## src/rtl/bcsa_vl_adder.sv

```systemverilog
// Pipelined block carry-speculative adder with mismatch detection and an optional
// one-cycle exact correction (variable latency), behind a valid/ready handshake.
module bcsa_vl_adder #(
  parameter int WIDTH = 16,
  parameter int BLK   = 2,
  parameter int CNT_W = 16
) (
  input  logic             clk,
  input  logic             rst_n,
  input  logic             in_valid,
  output logic             in_ready,
  input  logic [WIDTH-1:0] a,
  input  logic [WIDTH-1:0] b,
  input  logic             mode,
  output logic             out_valid,
  input  logic             out_ready,
  output logic [WIDTH:0]   sum,
  output logic             err,
  output logic             fixed,
  input  logic             cnt_clr,
  output logic [CNT_W-1:0] err_cnt
);

  // state | meaning
  // IDLE  | waiting for operands, in_ready high
  // CALC  | latched operands evaluated, speculative result or go to FIX
  // FIX   | speculation failed in exact mode, load exact sum
  // DONE  | result held until out_ready
  typedef enum logic [1:0] {IDLE, CALC, FIX, DONE} state_t;

  localparam int NB = WIDTH / BLK;

  state_t           state, state_nx;
  logic             load_in;
  logic [WIDTH-1:0] a_q, b_q;
  logic             mode_q;
  logic [WIDTH:0]   spec_sum, exact_sum;
  logic [NB-1:0]    spec_c, exact_c;
  logic             mismatch;

  assign spec_c[0]  = 1'b0;
  assign exact_c[0] = 1'b0;

  // Speculative carry into block k+1 is block k's group generate; exact carry ripples.
  for (genvar k = 0; k < NB; k++) begin : g_blk
    logic [BLK:0] raw0, raw_e;
    assign raw0  = {1'b0, a_q[k*BLK +: BLK]} + {1'b0, b_q[k*BLK +: BLK]};
    assign raw_e = raw0 + (BLK+1)'(exact_c[k]);
    assign exact_sum[k*BLK +: BLK] = raw_e[BLK-1:0];
    if (k == NB-1) begin : g_last
      assign spec_sum[WIDTH:k*BLK] = raw0 + (BLK+1)'(spec_c[k]);
      assign exact_sum[WIDTH]      = raw_e[BLK];
    end else begin : g_mid
      assign spec_sum[k*BLK +: BLK] = raw0[BLK-1:0] + BLK'(spec_c[k]);
      assign spec_c[k+1]            = raw0[BLK];
      assign exact_c[k+1]           = raw_e[BLK];
    end
  end

  assign mismatch = |(spec_c ^ exact_c);

  always_ff @(posedge clk or negedge rst_n) begin
    if (!rst_n) state <= IDLE;
    else        state <= state_nx;
  end

  always_comb begin
    state_nx = state;
    load_in  = 1'b0;
    in_ready = 1'b0;
    case (state)
      IDLE: begin
        in_ready = 1'b1;
        if (in_valid) begin
          load_in  = 1'b1;
          state_nx = CALC;
        end
      end
      CALC: state_nx = (mode_q && mismatch) ? FIX : DONE;
      FIX:  state_nx = DONE;
      DONE: begin
        if (out_ready) begin
          in_ready = 1'b1;
          if (in_valid) begin
            load_in  = 1'b1;
            state_nx = CALC;
          end else begin
            state_nx = IDLE;
          end
        end
      end
      default: state_nx = IDLE;
    endcase
  end

  always_ff @(posedge clk or negedge rst_n) begin
    if (!rst_n) begin
      a_q       <= '0;
      b_q       <= '0;
      mode_q    <= 1'b0;
      out_valid <= 1'b0;
      sum       <= '0;
      err       <= 1'b0;
      fixed     <= 1'b0;
    end else begin
      if (load_in) begin
        a_q    <= a;
        b_q    <= b;
        mode_q <= mode;
      end
      if (state == CALC && !(mode_q && mismatch)) begin
        out_valid <= 1'b1;
        sum       <= spec_sum;
        err       <= mismatch;
        fixed     <= 1'b0;
      end else if (state == FIX) begin
        out_valid <= 1'b1;
        sum       <= exact_sum;
        err       <= 1'b1;
        fixed     <= 1'b1;
      end else if (state == DONE && out_ready) begin
        out_valid <= 1'b0;
      end
    end
  end

  // Clear has priority over a coincident increment.
  always_ff @(posedge clk or negedge rst_n) begin
    if (!rst_n)
      err_cnt <= '0;
    else if (cnt_clr)
      err_cnt <= '0;
    else if (state == CALC && mismatch && err_cnt != '1)
      err_cnt <= err_cnt + 1'b1;
  end

endmodule

```

## config.mk

```make
export PLATFORM = ihp-sg13g2
export DESIGN_NAME = bcsa_vl_adder
export DESIGN_NICKNAME = d
export VERILOG_FILES = /design/src/rtl/bcsa_vl_adder.sv
export SDC_FILE = /design/constraint.sdc
export NUM_CORES = 1
export LEC_CHECK = 0
export BUFFER_PORTS_ARGS = -buffer_cell sg13g2_buf_2
export CAP_MARGIN = 25
export CORE_ASPECT_RATIO = 2
export CORE_MARGIN = 20
export CORE_UTILIZATION = 50
export DETAILED_ROUTE_END_ITERATION = 8
export PLACE_DENSITY = 0.77
export SLEW_MARGIN = 40
export SYNTH_ARGS = -nofsm -noshare
export SYNTH_HDL_FRONTEND = slang
export SYNTH_SLANG_ARGS = --single-unit
```

## constraint.sdc

```tcl
create_clock -name clk -period 2.1 [get_ports clk]
set_input_delay 0.21 -clock clk [delete_from_list [all_inputs] [get_ports clk]]
set_output_delay 0.21 -clock clk [all_outputs]
set_load 0.02 [all_outputs]
```

==> flow_summary.yaml, run 1 <==
outcome:
  status: "complete, but fails checks"
  violations: "max-fanout violations"
cells_and_area:
  num_antenna_cells: 0
  nNetsFinal: 526
  instances_no_fill: 495
  final-seq-area_um2: 3480
  syn2layout_area_growth_pct: 24.0
  num-fill-cells: 634
  multiInputGateArea_um2: 3090
  layout-drive-gt1-share: 0.190
timing:
  rsz0062_at_grt: "false"
  finalMaxSlewViolations: 0
  finalHoldViolCount: 0
  finalClockSkew_ns: 0.00662
  maxSlewHeadroom: 0.887
  drv_fanout: 1
  tightest_slew_ns: 0.284
  fin_crit_sh: 0.884
  min_period_ns: 1.86
  fin_setup_tns_ns: 0
  setup_viol: 0
  fmax_mhz: 539
yosys:
  synth_comb_area_leader: "simple AND/OR/NAND/NOR gates"
  ys_seq_area_frac: 0.517
  muxShareOfSynthArea: 0.0919
  synth-simple-area-share: 0.162
  syn_inst: 373
  ys_seq_elements: 71
  synth-xor-area-share: 0.0970
  synth_area_um2: 6730
  synth_nets: 411
  yosysWarnings: 1
  synth_ff_type: "dfrbpq_1"
  yosysMostFrequentCell: "dfrbpq_1"
  avgSynthCellArea_um2: 18.1
  yosysTopAreaCell: "dfrbpq_1"
  synth.area.top_cells: "dfrbpq_1, mux2_1, xnor2_1, o21ai_1, xor2_1"
  synth_compound_area_frac: 0.108
  yosysTopAreaCellShare: 0.517
  synth_common_cells: "dfrbpq_1, nor2_1, mux2_1"
  synth.distinct_cells: 27
placement:
  port_buffers: 74
  gp_congestion: 0.534
  dpl.hpwl_um: 10100
  placed_cells: 466
clocking:
  holdBufCountCts: 0
  path_clk_slew_ns: 0.03
  cts.sinks: 71
  cts_tree: "built"
  cts-root-buf: "buf_8"
  postCtsSetupBuffers: 0
  clockBufferDepth: 2
  clk_latency_ns: 0.30
  cts.repair.resized: 0
  cts_max_level: 4
  numCtsBuffers: 17
floorplanning:
  taps: 0
  initial_core_util: 0.520
  die_area_um2: 24900
  core_area_um2: 13000
  die_width_um: 122
  row_count: 42
  io_pins: 75
  dieHeight_um: 204
power_and_ir_drop:
  p_leak_uw: 0.349
  power_density_nw_per_um2: 858
  ir_drop_mv: 13.1
route:
  via_per_inst: 6.07
  finalWirelength_um: 12800
  ant_nets: 0
  vias: 3003
  wire_per_inst_um: 25.8
  first_pass_iters: 4
  drtIter0Drc: 120
  drc: 0
job:
  maxCapViolations: 0
min_path:
  hold_class: "in2reg"
grt:
  grt_pass1_vias: 3151
  grt_usage: 0.0751
  grt_max_degree: 17
  grt_first_pass_wirelength_um: 20200
  antenna_found_initial: 0
  overflow: 0
worst_setup_path:
  worst_setup_path_start_kind: "flip-flop"
  cp_max_fo: 6
  path_class: "reg2reg"
  worst_ep_arrival_time_ns: 2.03
  required_ns: 2.27
  cp-end-kind: "flip-flop"
critical path: stages, from the launching register on:
cell,delay (ns)
dfrbpq_1,0.22
nand3_1,0.14
a221oi_1,0.21
nand2_1,0.11
a21o_1,0.17
a221oi_1,0.19
and4_2,0.22
buf_1,0.14
nand3_1,0.13
xor2_1,0.12
nor2_1,0.06
path summary, 6_finish.rpt:
| kind | from | cells past startpoint | to | slack, ns |
|---|---|---|---|---|
| max | a_q[4]$_DFFE_PN0P_ | 10 | err_cnt[13]$_DFFE_PN0P_ | 0.24 |
| min | cnt_clr | 2 | err_cnt[4]$_DFFE_PN0P_ | 0.06 |
| max reg2reg | a_q[4]$_DFFE_PN0P_ | 10 | err_cnt[13]$_DFFE_PN0P_ | 0.24 |
| min reg2reg | sum[0]$_DFFE_PN0P_ | 2 | sum[0]$_DFFE_PN0P_ | 0.28 |
| max in group asynchronous | rst_n | 3 | sum[10]$_DFFE_PN0P_ | 1.38 |
| min in group asynchronous | rst_n | 1 | err_cnt[6]$_DFFE_PN0P_ | 0.17 |
metal layers:
layer / track usage / routed length [um] / vias to the layer above
Metal1: - / - / 1589
Metal2: 0.207 / 7180 / 1347
Metal3: 0.103 / 4960 / 64
Metal4: 0 / 610 / 3
Metal5: 0 / 14 / -
flip-flops by register name (all words and copies together), names as in the netlist, 2 cells and up:
name	cells
sum	17
a_q	16
b_q	16
err_cnt	16
state	2
area by class of cell:
| class | instances | share of cell area |
|---|---|---|
| Sequential cell | 71 | 0.417 |
| Inverter | 14 | 0.00913 |
| Clock buffer | 17 | 0.0898 |
| Clock inverter | 9 | 0.00587 |
| Timing Repair Buffer | 106 | 0.108 |
| Multi-Input combinational cell | 278 | 0.370 |
cells in the final DEF (no fill, tap or decap), types with 4 or more instances in the layout:
master	netlist	layout
xor2_1	20	20
a21oi_1	22	22
nor2_1	38	38
and4_1	5	5
nand3_1	13	13
buf_1	9	31
buf_16	0	16
dfrbpq_1	71	71
a21o_1	9	9
a221oi_1	4	4
nor2b_1	5	5
o21ai_1	32	32
and3_1	6	6
buf_2	0	75
a22oi_1	6	6
nor3_1	4	4
and2_1	4	4
inv_1	14	23
xnor2_1	25	25
nand2_1	31	31
nand2b_1	8	8
mux2_1	33	33
nand4_1	4	4
where the power goes:
group | switching [uW] | internal, uW
logic | 1370 | 1190
clock network | 462 | 1150
registers | 347 | 2640
cell families (layout without fill, tap and decap cells):
| logic type | Yosys count | in the layout |
|---|---|---|
| buf+inv | 24 | 146 |
| xor+xnor | 45 | 45 |
| flops | 71 | 71 |
| mux | 34 | 34 |
| compound gates | 73 | 73 |
| simple gates | 126 | 126 |
stage by stage:
| step | hold slack [ns] | setup WS [ns] | area [um^2] | total power, uW | util |
|---|---|---|---|---|---|
| 3_5_place_dp | 0.275 | 0.177 | 7530 | 5560 | 0.581 |
| 5_1_grt | 0.0296 | 0.0326 | 8350 | 7610 | 0.644 |
| 6_report | 0.0553 | 0.244 | 8350 | 7160 | 0.644 |
| 4_1_cts | 0.0305 | 0.141 | 8320 | 7200 | 0.643 |
| 2_1_floorplan | 0.266 | 0.379 | 6730 | 4840 | - |
| 3_3_place_gp | 0.272 | 0.269 | 7530 | 5460 | 0.581 |
Power figures use the tool's default switching activity.
==> run 2, diff against run 1 <==
- MAX_ROUTING_LAYER: unset -> Metal4
==> run 2 against run 1 <==
The run still ends with max-fanout violations unresolved. Sequential share of layout area rose by 0.073 points. Clock power about the same. Power about the same. Combinational power barely moved. Core utilization is 0.11 points lower. Clock skew shrank 0.0013 ns. Sequential power is essentially flat. Sequential cell count unchanged. Worst setup slack worse by 0.028 ns. Die area did not move. Register-to-register slack worse by 0.03 ns. Via count is 0.13% lower. Critical endpoint is now sum[2]$_DFFE_PN0P_. Largest cell class unchanged. Highest routed layer is now Metal4.
==> flow_summary.yaml, run 2 (same netlist as run 1, synthesis figures left out) <==
grt:
  antenna_found_initial: 0
  grt_usage: 0.103
  grt_first_pass_wirelength_um: 20200
  overflow: 0
  grt_pass1_vias: 3166
  grt_max_degree: 17
route:
  drtIter0Drc: 160
  first_pass_iters: 4
  vias: 2999
  wire_per_inst_um: 26.0
  ant_nets: 0
  finalWirelength_um: 12800
  drc: 0
  via_per_inst: 6.08
worst_setup_path:
  worst_setup_path_start_kind: "flip-flop"
  path_class: "reg2reg"
  r2r_cells: 9
  worst_ep_arrival_time_ns: 2.06
  r2r_start: "b_q[13]$_DFFE_PN0P_"
  startpoint: "b_q[13]$_DFFE_PN0P_"
  rrSetupSlack_ns: 0.22
  cp-end-kind: "flip-flop"
  cp_max_fo: 8
  required_ns: 2.27
  reg2reg_to: "sum[2]$_DFFE_PN0P_"
  worstSetupEndpoint: "sum[2]$_DFFE_PN0P_"
timing:
  worst_slack_ns: 0.216
  rsz0062_at_grt: "false"
  tightest_slew_ns: 0.296
  fmax_mhz: 531
  fin_crit_sh: 0.897
  setup_viol: 0
  finalHoldViolCount: 0
  finalClockSkew_ns: 0.00536
  fin_setup_tns_ns: 0
  fin_hold_ws_ns: 0.0532
  min_period_ns: 1.88
  drv_fanout: 1
  finalMaxSlewViolations: 0
  maxSlewHeadroom: 0.882
cells_and_area:
  nNetsFinal: 524
  largest_reg_flops: 17
  mostFrequentLayoutCells: "buf_2, dfrbpq_1, nor2_1, mux2_1, o21ai_1"
  instances_no_fill: 493
  regMostFlops: "sum"
  num_antenna_cells: 0
  final_common_cell: "buf_2"
  syn2layout_area_growth_pct: 23.8
  multiInputGateArea_um2: 3090
  num-fill-cells: 632
  layout-drive-gt1-share: 0.191
  final-seq-area_um2: 3480
  fin_util: 0.643
power_and_ir_drop:
  power_density_nw_per_um2: 860
  ir_drop_mv: 13.1
  p_leak_uw: 0.350
floorplanning:
  row_count: 42
  io_pins: 75
  initial_core_util: 0.520
  core_area_um2: 13000
  die_width_um: 122
  taps: 0
  dieHeight_um: 204
  die_area_um2: 24900
clocking:
  path_clk_slew_ns: 0.03
  cts_tree: "built"
  cts-root-buf: "buf_8"
  clockBufferDepth: 2
  holdBufCountCts: 0
  clk_latency_ns: 0.30
  cts.repair.resized: 0
  cts_max_level: 4
  cts.sinks: 71
  numCtsBuffers: 17
  postCtsSetupBuffers: 0
placement:
  dpl.hpwl_um: 10100
  port_buffers: 74
  pre_cts_slack_ns: 0.177
  gp_congestion: 0.663
  placed_cells: 466
outcome:
  status: "complete, but fails checks"
  violations: "max-fanout violations"
min_path:
  hold_class: "in2reg"
  min-delay-start: "cnt_clr"
job:
  maxCapViolations: 0
[run 2: cell types whose count changed in the layout (fill, tap and decap cells not counted)]
cell	change
buf_1	-2
[run 2: metrics by stage]
stage / instance area (um^2) / total power, uW
finish: 8330 / 7160
global route: 8330 / 7590
CTS: 8320 / 7200
detailed placement: 7530 / 5560
global placement: 7530 / 5460
floorplan: 6730 / 4840
[run 2: final cells by class]
type                       instances  area share
clock inverter                     9     0.00588
timing repair buffer             104       0.107
inverter                          14     0.00914
clock buffer                      17      0.0899
multi-input combinational        278       0.371
sequential                        71       0.417
[run 2: where the power goes]
part | internal [uW] | switching, uW
clock | 1150 | 463
combinational | 1180 | 1380
sequential | 2640 | 350
total | 4970 | 2190
[run 2: worst min path at each step]
stage	cells past startpoint	to
6_report	2	err_cnt[4]$_DFFE_PN0P_
5_1_grt	2	err_cnt[4]$_DFFE_PN0P_
4_1_cts	2	err_cnt[4]$_DFFE_PN0P_
3_5_place_dp	2	sum[0]$_DFFE_PN0P_
3_3_place_gp	2	sum[12]$_DFFE_PN0P_
2_1_floorplan	1	err_cnt[0]$_DFFE_PN0P_
[run 2: metal layers]
metal / track usage / vias to the layer above / wire (um)
Metal1: - / 1584 / -
Metal2: 0.205 / 1356 / 7390
Metal3: 0.104 / 59 / 4980
Metal4: 0 / 0 / 448
Metal5: - / - / 0
[run 2: critical path, stage by stage, from the launching register on]
cell	delay, ns
dfrbpq_1	0.25
xor2_1	0.21
and2_1	0.12
a22oi_1	0.12
nand4_1	0.15
o21ai_1	0.28
nand2b_1	0.26
buf_1	0.23
nor2_1	0.08
a21oi_1	0.06
==> run 3, diff against run 2 <==
- clock period: 2.1 -> 2.22 ns (I/O delays scaled with it)
==> run 3 against run 2 <==
The flow still finishes with violations (max-fanout violations). Core utilization is 0.21 points lower. Sequential cell count stayed put. Worst hold slack worse by 0.0079 ns. Via count is 1.0% lower. First-iteration DRC count is 3.1% higher.
==> flow_summary.yaml, run 3 (same netlist as run 1, synthesis figures left out) <==
clocking:
  cts_tree: "built"
  clk_latency_ns: 0.29
  clockBufferDepth: 2
  cts_max_level: 4
  cts.repair.resized: 0
  holdBufCountCts: 0
  cts.sinks: 71
  postCtsSetupBuffers: 0
  path_clk_slew_ns: 0.03
  numCtsBuffers: 17
  cts-root-buf: "buf_8"
timing:
  setup_viol: 0
  maxSlewHeadroom: 0.877
  finalClockSkew_ns: 0.00742
  fin_crit_sh: 0.884
  rsz0062_at_grt: "false"
  fin_setup_tns_ns: 0
  finalHoldViolCount: 0
  finalMaxSlewViolations: 0
  min_period_ns: 1.96
  drv_fanout: 1
  fmax_mhz: 510
  tightest_slew_ns: 0.307
cells_and_area:
  num_antenna_cells: 0
  mostFrequentLayoutCells: "buf_2, dfrbpq_1, nor2_1, mux2_1, o21ai_1"
  final_common_cell: "buf_2"
  final-seq-area_um2: 3480
  largest_reg_flops: 17
  num-fill-cells: 656
  layout-drive-gt1-share: 0.194
  multiInputGateArea_um2: 3090
  regMostFlops: "sum"
  fin_util: 0.641
  nNetsFinal: 520
  syn2layout_area_growth_pct: 23.4
power_and_ir_drop:
  p_switching_uw: 2090
  seq_power_share: 0.416
  pwr-share-comb: 0.359
  ir_drop_mv: 6.50
  swShare: 0.308
  p_leak_uw: 0.348
  power_density_nw_per_um2: 818
  internal-power_uw: 4700
  clkPwrFrac: 0.225
worst_setup_path:
  path_buf_inv: 1
  critPathTopFamily: "simple AND/OR/NAND/NOR gates"
  timing.critical_path.mode_cell: "a221oi_1"
  cp_max_fo: 7
  slowest_stage: "and4_2"
  crit_chain: "nand3_1 -> a221oi_1 -> nand2_1 -> a21o_1 -> a221oi_1 -> and4_2 -> buf_1 -> and4_1 -> xnor2_1 -> nor2_1"
  required_ns: 2.39
  worst_setup_path_start_kind: "flip-flop"
  path_class: "reg2reg"
  critPathMaxStageDelay_ns: 0.28
  worst_ep_arrival_time_ns: 2.13
  cp-end-kind: "flip-flop"
grt:
  grt_max_degree: 17
  antenna_found_initial: 0
  grt_usage: 0.104
  overflow: 0
  grt_pass1_vias: 3058
  grt_first_pass_wirelength_um: 20300
floorplanning:
  die_area_um2: 24900
  row_count: 42
  core_area_um2: 13000
  die_width_um: 122
  io_pins: 75
  dieHeight_um: 204
  initial_core_util: 0.520
  taps: 0
min_path:
  hold_class: "in2reg"
placement:
  gp_congestion: 0.661
  dpl.hpwl_um: 10400
  port_buffers: 74
route:
  via_per_inst: 6.07
  vias: 2969
  ant_nets: 0
  finalWirelength_um: 13000
  drtIter0Drc: 165
  drc: 0
  wire_per_inst_um: 26.5
  first_pass_iters: 4
outcome:
  violations: "max-fanout violations"
  status: "complete, but fails checks"
job:
  maxCapViolations: 0
## run 3: changes by cell type in the layout (fill, tap and decap cells not counted)
cell   before  now
buf_2      75   76
buf_1      29   24
## run 3: final timing paths
check | start | endpoint | slack (ns) | cells after the start
worst max-delay path | b_q[4]$_DFFE_PN0P_ | err_cnt[14]$_DFFE_PN0P_ | 0.26 | 10
worst min-delay path | cnt_clr | err_cnt[4]$_DFFE_PN0P_ | 0.05 | 2
worst max register to register | b_q[4]$_DFFE_PN0P_ | err_cnt[14]$_DFFE_PN0P_ | 0.26 | 10
worst min register to register | sum[1]$_DFFE_PN0P_ | sum[1]$_DFFE_PN0P_ | 0.28 | 2
max in group asynchronous | rst_n | a_q[4]$_DFFE_PN0P_ | 1.50 | 3
min in group asynchronous | rst_n | err_cnt[12]$_DFFE_PN0P_ | 0.18 | 1
## run 3: layer usage
layer	vias to the layer above	GRT usage	wire [um]
Metal1	1577	-	-
Metal2	1339	0.212	7650
Metal3	53	0.101	4970
Metal4	0	0	339
Metal5	-	-	0
## run 3: power by group through the flow
stage | registers, uW | logic (uW) | clock network (uW)
3_3_place_gp | 2820 | 2350 | 0
5_1_grt | 2890 | 2710 | 1600
4_1_cts | 2830 | 2450 | 1540
2_1_floorplan | 2850 | 1730 | 0
6_report | 2830 | 2440 | 1530
3_5_place_dp | 2850 | 2420 | 0
## run 3: area by class of cell
type / instances / area share
flip-flops and latches: 71 / 0.419
multi-input cells: 278 / 0.372
repair buffers: 100 / 0.104
clock buffers: 17 / 0.0902
inverters: 14 / 0.00917
clock inverters: 9 / 0.00590
## run 3: per-stage QoR
step | worst slack [ns] | power, uW | area [um^2] | hold WS [ns] | cells
global route | 0.0779 | 7200 | 8310 | 0.0382 | 489
detailed placement | 0.254 | 5270 | 7510 | 0.276 | 463
CTS | 0.238 | 6820 | 8310 | 0.0364 | 489
finish | 0.258 | 6790 | 8310 | 0.0454 | 489
floorplan | 0.499 | 4580 | 6730 | 0.278 | 373
global placement | 0.345 | 5170 | 7510 | 0.273 | 463
